### src/rtl/apple_iie_timing_pkg.sv
// Shared constants and tick decode for the Apple IIe bus-cycle timing generator.
// Build option: APPLE_IIE_PAL_EN selects the 312-line PAL frame instead of 262-line NTSC.
package apple_iie_timing_pkg;

  localparam int V_LINES_NTSC = 262;
  localparam int V_LINES_PAL  = 312;
  localparam int HALF_LEN     = 7;
  localparam int LONG_EXT     = 2;
  localparam int Q3_LAST      = 3;
  localparam int AX_LAST      = 2;
  localparam int RAS_FIRST    = 2;
  localparam int CAS_FIRST    = 4;

`ifdef APPLE_IIE_PAL_EN
  localparam int V_LINES = V_LINES_PAL;
`else
  localparam int V_LINES = V_LINES_NTSC;
`endif

  typedef struct packed {
    logic phi_0;
    logic q3;
    logic ax;
    logic pras_n;
    logic pcas_n;
  } strobe_t;

  // Ticks past the second half are the long-cycle stretch: CPU data phase held.
  function automatic strobe_t decode_tick(input logic [3:0] t);
    strobe_t    s;
    logic [3:0] k;
    s = '0;
    k = '0;
    if (t >= 4'(2*HALF_LEN)) begin
      s.phi_0  = 1'b1;
      s.q3     = 1'b0;
      s.ax     = 1'b0;
      s.pras_n = 1'b0;
      s.pcas_n = 1'b0;
    end else begin
      s.phi_0  = (t >= 4'(HALF_LEN));
      k        = s.phi_0 ? t - 4'(HALF_LEN) : t;
      s.q3     = (k <= 4'(Q3_LAST));
      s.ax     = (k <= 4'(AX_LAST));
      s.pras_n = !(k >= 4'(RAS_FIRST));
      s.pcas_n = !(k >= 4'(CAS_FIRST));
    end
    return s;
  endfunction

endpackage

### src/rtl/apple_iie_scan_counter.sv
// Horizontal/vertical scan counters with blanking and frame-start flags,
// advanced by the cycle-end enable from the tick sequencer.
import apple_iie_timing_pkg::*;

module apple_iie_scan_counter #(
  parameter int H_CYCLES  = 65,
  parameter int H_BLANK   = 25,
  parameter int V_DISPLAY = 192,
  parameter int V_LINES_P = V_LINES
) (
  input  logic       clk_14m,
  input  logic       reset,
  input  logic       cycle_end,
  output logic [6:0] h_count,
  output logic [8:0] v_count,
  output logic       long_cycle,
  output logic       hbl,
  output logic       vbl,
  output logic       frame_start
);

  logic [6:0] h_nxt;
  logic [8:0] v_nxt;

  always_comb begin
    h_nxt = h_count;
    v_nxt = v_count;
    if (cycle_end) begin
      if (h_count == 7'(H_CYCLES-1)) begin
        h_nxt = '0;
        v_nxt = (v_count == 9'(V_LINES_P-1)) ? '0 : v_count + 9'd1;
      end else begin
        h_nxt = h_count + 7'd1;
      end
    end
  end

  // Flags decode the next state so they line up with the counters they describe.
  always_ff @(posedge clk_14m) begin
    if (reset) begin
      h_count     <= '0;
      v_count     <= '0;
      long_cycle  <= 1'b0;
      hbl         <= 1'b1;
      vbl         <= 1'b0;
      frame_start <= 1'b1;
    end else begin
      h_count     <= h_nxt;
      v_count     <= v_nxt;
      long_cycle  <= (h_nxt == 7'(H_CYCLES-1));
      hbl         <= (h_nxt < 7'(H_BLANK));
      vbl         <= (v_nxt >= 9'(V_DISPLAY));
      frame_start <= cycle_end && (h_nxt == '0) && (v_nxt == '0);
    end
  end

endmodule

### src/rtl/apple_iie_timing_generator.sv
// Apple IIe master bus-cycle sequencer: Phi0/Phi1, Q3, 7M, RAM strobes and scan counters.
// Build option: APPLE_IIE_PAL_EN (PAL frame length, via the package).
import apple_iie_timing_pkg::*;

module apple_iie_timing_generator #(
  parameter int H_CYCLES  = 65,
  parameter int H_BLANK   = 25,
  parameter int V_DISPLAY = 192
) (
  input  logic       clk_14m,
  input  logic       reset,
  output logic       clk_phi_0,
  output logic       clk_phi_1,
  output logic       clk_q3,
  output logic       clk_7m,
  output logic       pras_n,
  output logic       pcas_n,
  output logic       ax,
  output logic       long_cycle,
  output logic [6:0] h_count,
  output logic [8:0] v_count,
  output logic       hbl,
  output logic       vbl,
  output logic       frame_start
);

  localparam logic [3:0] T_LAST      = 4'(2*HALF_LEN-1);
  localparam logic [3:0] T_LAST_LONG = 4'(2*HALF_LEN+LONG_EXT-1);

  logic [3:0] t, t_nxt;
  logic       cycle_end;
  strobe_t    s_nxt;

  // long_cycle already reflects the current h_count, so it selects the cycle length.
  assign cycle_end = (t == (long_cycle ? T_LAST_LONG : T_LAST));
  assign t_nxt     = cycle_end ? 4'd0 : t + 4'd1;
  assign s_nxt     = decode_tick(t_nxt);

  always_ff @(posedge clk_14m) begin
    if (reset) begin
      t         <= '0;
      clk_phi_0 <= 1'b0;
      clk_phi_1 <= 1'b1;
      clk_q3    <= 1'b1;
      ax        <= 1'b1;
      pras_n    <= 1'b1;
      pcas_n    <= 1'b1;
      clk_7m    <= 1'b0;
    end else begin
      t         <= t_nxt;
      clk_phi_0 <= s_nxt.phi_0;
      clk_phi_1 <= ~s_nxt.phi_0;
      clk_q3    <= s_nxt.q3;
      ax        <= s_nxt.ax;
      pras_n    <= s_nxt.pras_n;
      pcas_n    <= s_nxt.pcas_n;
      clk_7m    <= ~clk_7m;
    end
  end

  apple_iie_scan_counter #(
    .H_CYCLES  (H_CYCLES),
    .H_BLANK   (H_BLANK),
    .V_DISPLAY (V_DISPLAY),
    .V_LINES_P (V_LINES)
  ) u_scan (
    .clk_14m     (clk_14m),
    .reset       (reset),
    .cycle_end   (cycle_end),
    .h_count     (h_count),
    .v_count     (v_count),
    .long_cycle  (long_cycle),
    .hbl         (hbl),
    .vbl         (vbl),
    .frame_start (frame_start)
  );

endmodule

### config.mk
export PLATFORM = ihp-sg13g2
export DESIGN_NAME = apple_iie_timing_generator
export DESIGN_NICKNAME = d
export VERILOG_FILES = /design/src/rtl/apple_iie_timing_pkg.sv /design/src/rtl/apple_iie_scan_counter.sv /design/src/rtl/apple_iie_timing_generator.sv
export SDC_FILE = /design/constraint.sdc
export NUM_CORES = 1
export LEC_CHECK = 0
export ABC_AREA = 1
export BUFFER_PORTS_ARGS = -buffer_cell sg13g2_buf_4
export CORE_ASPECT_RATIO = 1.4
export CORE_MARGIN = 24
export CORE_UTILIZATION = 49
export CTS_CLUSTER_DIAMETER = 60
export DETAILED_ROUTE_END_ITERATION = 8
export PLACE_DENSITY = 0.79
export RECOVER_POWER = 100
export SLEW_MARGIN = 40
export SYNTH_ARGS = -nofsm -noshare
export SYNTH_HDL_FRONTEND = slang
export SYNTH_SLANG_ARGS = --single-unit
### constraint.sdc
create_clock -name clk_14m -period 3.7 [get_ports clk_14m]
set_input_delay 0 -clock clk_14m [delete_from_list [all_inputs] [get_ports clk_14m]]
set_output_delay 0 -clock clk_14m [all_outputs]
set_load 0.005 [all_outputs]
# Word-level counts from Yosys, hierarchy flattened
# Cells that the tools add are included.
# W data, S select, Z words.
# classes
n_addsub,4
magnitude_cmp,8
n_eq_ne,4
mux,9
bitwise_logic,2
reduce_logical,6
# op_table
op,n
$mux W9,3
$eq A7 B7 Y1 const B,2
$mux W7,2
$add A9 B1 Y9 const B,1
$eq A9 B9 Y1 const B,1
$ge A9 B8 Y1 const B,1
$logic_not A9 Y1,1
$ge A4 B3 Y1 const B,2
$le A4 B2 Y1 const B,2
$mux W4,2
$add A7 B1 Y7 const B,1
$logic_not A7 Y1,1
$lt A7 B5 Y1 const B,1
$mux W5,1
$add A4 B1 Y4 const B,1
$eq A4 B4 Y1,1
$ge A4 B2 Y1 const B,1
$ge A4 B4 Y1 const B,1
$sub A4 B3 Y4 const B,1
$logic_and A1 B1 Y1,2
$logic_not A1 Y1,2
$mux W2,1
$not A1 Y1,2
# totals
reg_bits,31
inputBits,2
out_inout_bits,27
wordCells,47

# Logic depth before layout (Yosys ltp)
# Gate-level depths: netlist of the first run.
# depth
word_depth,9
ltp_mapped,13
ltp_nobuf,13

# Hierarchy
# A second synthesis of the first run with hierarchy kept.
# unflattened
hier_cells,193
area_unflattened_um2,3017.3
# by_module_without_submodules
module,instances,cells_each,area_each_um2,seq_area_each_um2
apple_iie_scan_counter,1,140,2150.1,979.8
apple_iie_timing_generator,1,53,867.3,489.9

# Worst setup path after synthesis of the first run
# Ideal clock, no wire load.
# synth_timing
path_kind,reg2reg
startpoint,reg t[1]
endpoint,reg u_scan.frame_start
setup_ns,0.117
arrival_time_ns,1.053
required_ns,3.583
path_slack_ns,2.530
stages_incl_launch_ff,9
path_buffers,0
synth_period_minus_slack_ns,1.170
cell_sequence,dfrbpq_1 -> xnor2_1 -> nand3_1 -> nor3_2 -> nand2_2 -> xnor2_1 -> nor3_2 -> nand3_1 -> nand2_1
# synth_via
elab_chain_len,5
elab_cells_between_ends,7
cone_classes,eq/ne: 1; mux: 2; reduce/logical: 4
# synth_lines
item,line_no,text
"start, declared",apple_iie_timing_generator.sv:30,"logic [3:0] t, t_nxt;"
"start signal, assigned",apple_iie_timing_generator.sv:50,t <= t_nxt;
$eq A4 B4 Y1 *,apple_iie_timing_generator.sv:35,assign cycle_end = (t == (long_cycle ? T_LAST_LONG : T_LAST));
$mux W7,apple_iie_scan_counter.sv:28,if (cycle_end) begin
$logic_not A7 Y1,apple_iie_scan_counter.sv:53,frame_start <= cycle_end && (h_nxt == '0) && (v_nxt == '0);
$logic_and A1 B1 Y1,apple_iie_scan_counter.sv:53,
$logic_and A1 B1 Y1 *,apple_iie_scan_counter.sv:53,
"end signal, assigned",apple_iie_scan_counter.sv:53,
"end, declared",apple_iie_scan_counter.sv:19,output logic frame_start
# Every way passes the cells marked *; elsewhere a longest branch is shown, timed or not.
# A chain may end at the register's enable or synchronous reset.

# Worst setup path in the final report of the first run
# layout_timing
startpoint,reg t[0]
endpoint,reg u_scan.frame_start
# Same word-level chain as after synthesis.

==> flow_metrics.py, run 1 <==
metrics = {
    "outcome": {
        "status": "completed",
    },
    "clock_network": {
        "root_buffer": "buf_4",
        "clk_latency_ns": 0.22,
        "tritoncts": "done",
        "clock_sinks": 30,
        "cts_made_buffers": 9,
        "post_cts.repair.setup_buffers": 0,
        "cts.clk_slew.worst_paths_ns": 0.04,
        "cts_buffer_depth": 2,
        "cts_hold_buf": 1,
        "cts-resized-gates": 0,
        "h-tree-depth": 3,
    },
    "grt": {
        "grt_pass1_vias": 1484,
        "grt_max_degree": 9,
        "grt_usage_pct": 5.12,
        "grt_overflow_total": 0,
        "grt_pass1_wl_um": 8690,
        "antenna_found_initial": 0,
    },
    "worst_setup_path": {
        "r2r_end": "u_scan.frame_start",
        "rrSetupSlack_ns": 2.12,
        "end_kind": "flop",
        "path_depth": 9,
        "crit_family": "simple AND/OR/NAND/NOR gates",
        "cp_max_fo": 6,
        "r2r_cells": 9,
        "required_ns": 3.81,
        "start_kind": "flop",
        "reg2reg_from": "t[0]",
        "cp_slowest_cell": "dfrbpq_1",
        "crit_buf_inv": 0,
        "critPathMaxStageDelay_ns": 0.25,
        "arrival_ns": 1.69,
        "path_class": "flop to flop",
        "crit_chain": "nand2_2 > nor2_1 > nand3_1 > nor3_1 > nand2_1 > xnor2_1 > nor3_1 > nand3_1 > nand2_1",
    },
    "placed_design": {
        "dpl_cell_area_sq_um": 3600,
        "routabilityCongestion": 0.466,
        "io_buffers": 28,
        "dp_hpwl_um": 4230,
    },
    "hold_path": {
        "min_from": "clk_7m",
        "min_to": "clk_7m",
        "min_path_type": "flop to flop",
        "worstHoldPathCells": 1,
    },
    "synthesis": {
        "synth_top_area_share_pct": 49.3,
        "ys_top_cells_by_area": "dfrbpq_1 (49%), nand2_1 (11%), nor2_1 (9.7%), nand3_1 (6.1%), inv_1 (5.3%)",
        "synth_cells": 216,
        "synth_comb_area_leader": "simple AND/OR/NAND/NOR gates",
        "syn_avg_cell_area_sq_um": 13.8,
        "syn_area_sq_um": 2980,
        "synth_seq_cells": 30,
        "yosys.area_share.simple_pct": 37.7,
        "yosysMostFrequentCell": "nand2_1",
        "synth_xor_area_share_pct": 2.44,
        "synth_compound_area_share_pct": 4.26,
        "yosysWarnings": 1,
        "synth.mux.area_fraction_pct": 0,
        "synth_top_cell_by_area": "dfrbpq_1",
        "synth_common_cells": "nand2_1 (45), nor2_1 (40), dfrbpq_1 (30), inv_1 (29), nand3_1 (20)",
        "synth_ff_type": "dfrbpq_1",
        "seq_area_frac_synth_pct": 49.3,
        "synth.distinct_cells": 21,
    },
    "finish": {
        "syn2layout_area_growth_pct": 24.7,
        "drive_gt1_share_pct": 4.55,
        "stdcell_area_sq_um": 3710,
        "finalNetCount": 288,
        "fin_util_pct": 65.0,
        "diodes": 0,
        "fillers": 323,
    },
    "floorplan": {
        "die_h_um": 140,
        "die_w_um": 114,
        "die_area_sq_um": 16000,
        "tap_cells": 0,
        "ios": 29,
        "initial_core_util_pct": 52.1,
        "fp.coreArea_sq_um": 5720,
        "row_count": 23,
    },
    "sta": {
        "whs_ns": 0.240,
        "drv_slew": 0,
        "skew_ns": 0.00258,
        "finalHoldViolations": 0,
        "fmax_ghz": 0.631,
        "setup_viol": 0,
        "max_slew.worst_pin.slew_ns": 0.220,
        "drv_fanout": 0,
        "finalCritPeriodShare_pct": 42.8,
        "slew_headroom_pct": 91.2,
        "finalSetupTns_ns": 0,
        "period_needed_ns": 1.58,
        "rsz0062_at_grt": "no",
    },
    "job": {
        "maxCapViolCount": 0,
    },
    "pwr": {
        "irDropWorstVdd_mv": 1.59,
        "leakage_nw": 135,
        "pwr_density_cell_nw_per_um2": 170,
        "finalPower_w": 0.000633,
    },
    "detailed_routing": {
        "drt-metal2-wl_um": 3030,
        "metal3_length_um": 2020,
        "drc_errors": 0,
        "drtPass1Iterations": 4,
        "metal4_length_um": 124,
        "drtAntennaViolNets": 0,
        "drtIter0Drc": 107,
        "route.final.wire_length_um": 5170,
        "wl_per_cell_um": 18.1,
        "vias_per_cell": 4.97,
        "num_vias": 1421,
    },
}
-- cell families after synthesis --
group,after synthesis
AO/OA/AOI/OAI,13
XOR/XNOR,5
buffers and inverters,32
other,1
flip-flops,30
AND/OR/NAND/NOR,135
-- cell usage in the layout, fill, tap and decap left out, types with 2 or more instances in the layout --
cell type      Yosys  layout
a21oi_1            3       3
nand2b_1           7       7
nor2b_1            2       2
dlygate4sd2_1      0      27
buf_4              0       9
nor3_2             4       2
nor2_1            40      44
and2_1             3       3
xnor2_1            4       4
nand2_1           45      48
nand4_1            4       4
dfrbpq_1          30      30
nor3_1             1       3
nand3_1           20      20
buf_1              3       5
o21ai_1            7       7
a21o_1             2       2
inv_1             29      31
tiehi              1      30
-- power breakdown --
part           internal (W)  switching, W
registers          0.000440    0.00000247
clock network     0.0000902     0.0000772
logic            0.00000948     0.0000133
-- metrics by stage --
stage | setup WS [ns] | cells
finish | 2.12 | 286
global route | 1.94 | 286
CTS | 2.29 | 286
detailed placement | 2.31 | 274
global placement | 2.35 | 274
floorplan | 2.53 | 245
-- how the worst max path moves through the flow --
stage	slack (ns)	to	from
global placement	2.35	u_scan.frame_start	t[0]
CTS	2.29	u_scan.hbl	t[0]
detailed placement	2.31	u_scan.hbl	t[0]
finish	2.12	u_scan.frame_start	t[0]
global route	1.94	u_scan.frame_start	t[0]
floorplan	2.53	u_scan.frame_start	t[1]
-- metal layers --
layer	global-route usage, %	share of wire, %	vias up
Metal2	14.0	59	592
Metal4	0.234	2.4	0
Metal5	0	0	-
Metal1	-	-	809
Metal3	7.03	39	20
-- final cells by class --
| cell class | instances | area, sq um | area share, % |
|---|---|---|---|
| clock inverter | 2 | 10.9 | 0.293 |
| sequential | 30 | 1470 | 39.6 |
| multi-input combinational | 153 | 1280 | 34.5 |
| clock buffer | 9 | 131 | 3.52 |
| timing repair buffer | 33 | 445 | 12.0 |
| tie | 30 | 218 | 5.86 |
| inverter | 29 | 158 | 4.25 |
-- state kept, by name, summed over array words and instances, names as in the netlist --
register / flops
pras_n: 1
clk_phi_1: 1
u_scan.vbl: 1
clk_q3: 1
clk_phi_0: 1
u_scan.v_count: 9
u_scan.hbl: 1
clk_7m: 1
u_scan.frame_start: 1
u_scan.h_count: 7
u_scan.long_cycle: 1
t: 4
ax: 1
No activity file was read; power rests on OpenSTA's default activity.
==> run 2: changes to the inputs <==
- PLACE_DENSITY: 0.79 -> 0.82
- clock period: 3.7 -> 1.4 ns (I/O delays scaled with it)
==> run 2 against run 1 <==
  * Die area unchanged
  * Final cell count grew 4.9%
  * Hold slack gained 0.0043 ns
  * Count of clock-buffer cells in the layout unchanged
  * Utilization rose by 3.5 points
  * Via count increased by 4.4%
  * First-iteration DRC count is 23% higher
  * Non-clock buffer count rose by 14
  * Combinational power grew to 2.9 times the previous value
  * Flip-flop and latch count unchanged
==> flow_metrics.py, run 2 (same netlist as run 1, synthesis figures left out) <==
metrics = {
    "worst_setup_path": {
        "arrival_ns": 1.42,
        "required_ns": 1.49,
        "crit_chain": "xnor2_1 > nand3_1 > buf_4 > nor3_2 > nand2_2 > xnor2_1 > inv_1 > o21ai_1 > o21ai_1",
        "startpoint": "t[1]",
        "reg2reg_from": "t[1]",
        "start_kind": "flop",
        "path_class": "flop to flop",
        "cp_max_fo": 6,
        "crit_buf_inv": 2,
        "critPathMaxStageDelay_ns": 0.22,
        "end_kind": "flop",
        "cp_slowest_cell": "dfrbpq_2",
        "crit_family": "simple AND/OR/NAND/NOR gates",
    },
    "floorplan": {
        "tap_cells": 0,
        "die_area_sq_um": 16000,
        "row_count": 23,
        "die_w_um": 114,
        "initial_core_util_pct": 52.1,
        "fp.coreArea_sq_um": 5720,
        "die_h_um": 140,
        "ios": 29,
    },
    "clock_network": {
        "root_buffer": "buf_4",
        "cts_made_buffers": 9,
        "clk_latency_ns": 0.22,
        "h-tree-depth": 3,
        "cts.clk_slew.worst_paths_ns": 0.04,
        "cts_buffer_depth": 2,
        "clock_sinks": 30,
        "tritoncts": "done",
    },
    "finish": {
        "final_common_cell": "nand2_1",
        "largest_register_ffs": 9,
        "diodes": 0,
        "top_register": "u_scan.v_count",
        "syn2layout_area_growth_pct": 31.4,
        "regArea_sq_um": 1490,
        "layout_common_cells": "nand2_1 (45), nor2_1 (36), tiehi (30), inv_1 (27), buf_4 (23)",
        "finalNetCount": 302,
        "top_regs": "u_scan.v_count (9), u_scan.h_count (7), t (4)",
        "drive_gt1_share_pct": 18.7,
        "multi_input_area_sq_um": 1340,
        "fin_util_pct": 68.5,
        "fillers": 329,
    },
    "detailed_routing": {
        "drtPass1Iterations": 4,
        "num_vias": 1483,
        "wl_per_cell_um": 18.7,
        "route.final.wire_length_um": 5610,
        "drtAntennaViolNets": 0,
        "vias_per_cell": 4.94,
        "drtIter0Drc": 132,
        "drc_errors": 0,
    },
    "pwr": {
        "leakage_nw": 124,
        "irDropWorstVdd_mv": 3.23,
        "pwr_density_cell_nw_per_um2": 429,
        "finalPower_w": 0.00168,
    },
    "outcome": {
        "status": "completed",
    },
    "hold_path": {
        "min_from": "clk_7m",
        "min_path_type": "flop to flop",
    },
    "sta": {
        "fin_ws_ns": 0.0680,
        "finalHoldViolations": 0,
        "rsz0062_at_grt": "yes",
        "whs_ns": 0.244,
        "drv_slew": 0,
        "finalCritPeriodShare_pct": 95.1,
        "period_needed_ns": 1.33,
        "setup_viol": 0,
        "max_slew.worst_pin.slew_ns": 0.230,
        "fmax_ghz": 0.751,
        "finalSetupTns_ns": 0,
        "skew_ns": 0.00315,
        "slew_headroom_pct": 90.8,
        "drv_fanout": 0,
    },
    "grt": {
        "grt_usage_pct": 5.17,
        "grt_max_degree": 9,
        "grt_pass1_vias": 1432,
        "antenna_found_initial": 0,
        "grt_overflow_total": 0,
        "grt_pass1_wl_um": 8730,
    },
    "placed_design": {
        "pre_cts_ws_ns": 0.0810,
        "dp_hpwl_um": 4390,
        "io_buffers": 28,
        "routabilityCongestion": 0.459,
    },
    "job": {
        "maxCapViolCount": 0,
    },
}
==> run 2: metrics by stage <==
step,cell area (sq um),std cells
final,3920,300
after global routing,3920,300
after CTS,3770,287
after detailed placement,3610,275
after global placement,3610,275
after floorplan,3190,245
==> run 2: final cells by class <==
cell class | count | share of cell area, %
Clock buffer | 9 | 3.34
Clock inverter | 2 | 0.278
Inverter | 29 | 4.22
Multi-Input combinational cell | 153 | 34.2
Tie cell | 30 | 5.56
Sequential cell | 30 | 38.0
Timing Repair Buffer | 47 | 14.3
==> run 2: repair_timing <==
action / CTS / global route
gates resized for setup: 0 / 20
setup buffers: 0 / 13
endpoints found under the hold margin: 5 / 0
hold buffers: 1 / 0
setup endpoints to repair: 0 / 5
==> run 2: where the power goes <==
part	switching, W	internal (W)	total (W)
Clock	0.000204	0.000239	0.000442
Combinational	0.0000376	0.0000278	0.0000654
Sequential	0.00000626	0.00117	0.00117
Total	0.000248	0.00143	0.00168
==> run 2: path summary, 6_finish.rpt <==
kind	slack, ns	cells after the start	end
max	0.07	9	u_scan.hbl
min	0.24	1	clk_7m
max reg2reg	0.07	9	u_scan.hbl
min reg2reg	0.24	1	clk_7m
==> run 2: layer usage <==
layer / part of all wire [%] / wire length (um) / GRT usage [%] / vias up
Metal4: 3.3 / 188 / 0 / 0
Metal5: 0 / 0 / 0 / -
Metal3: 37 / 2060 / 7.13 / 35
Metal1: - / - / - / 834
Metal2: 60 / 3360 / 14.3 / 614
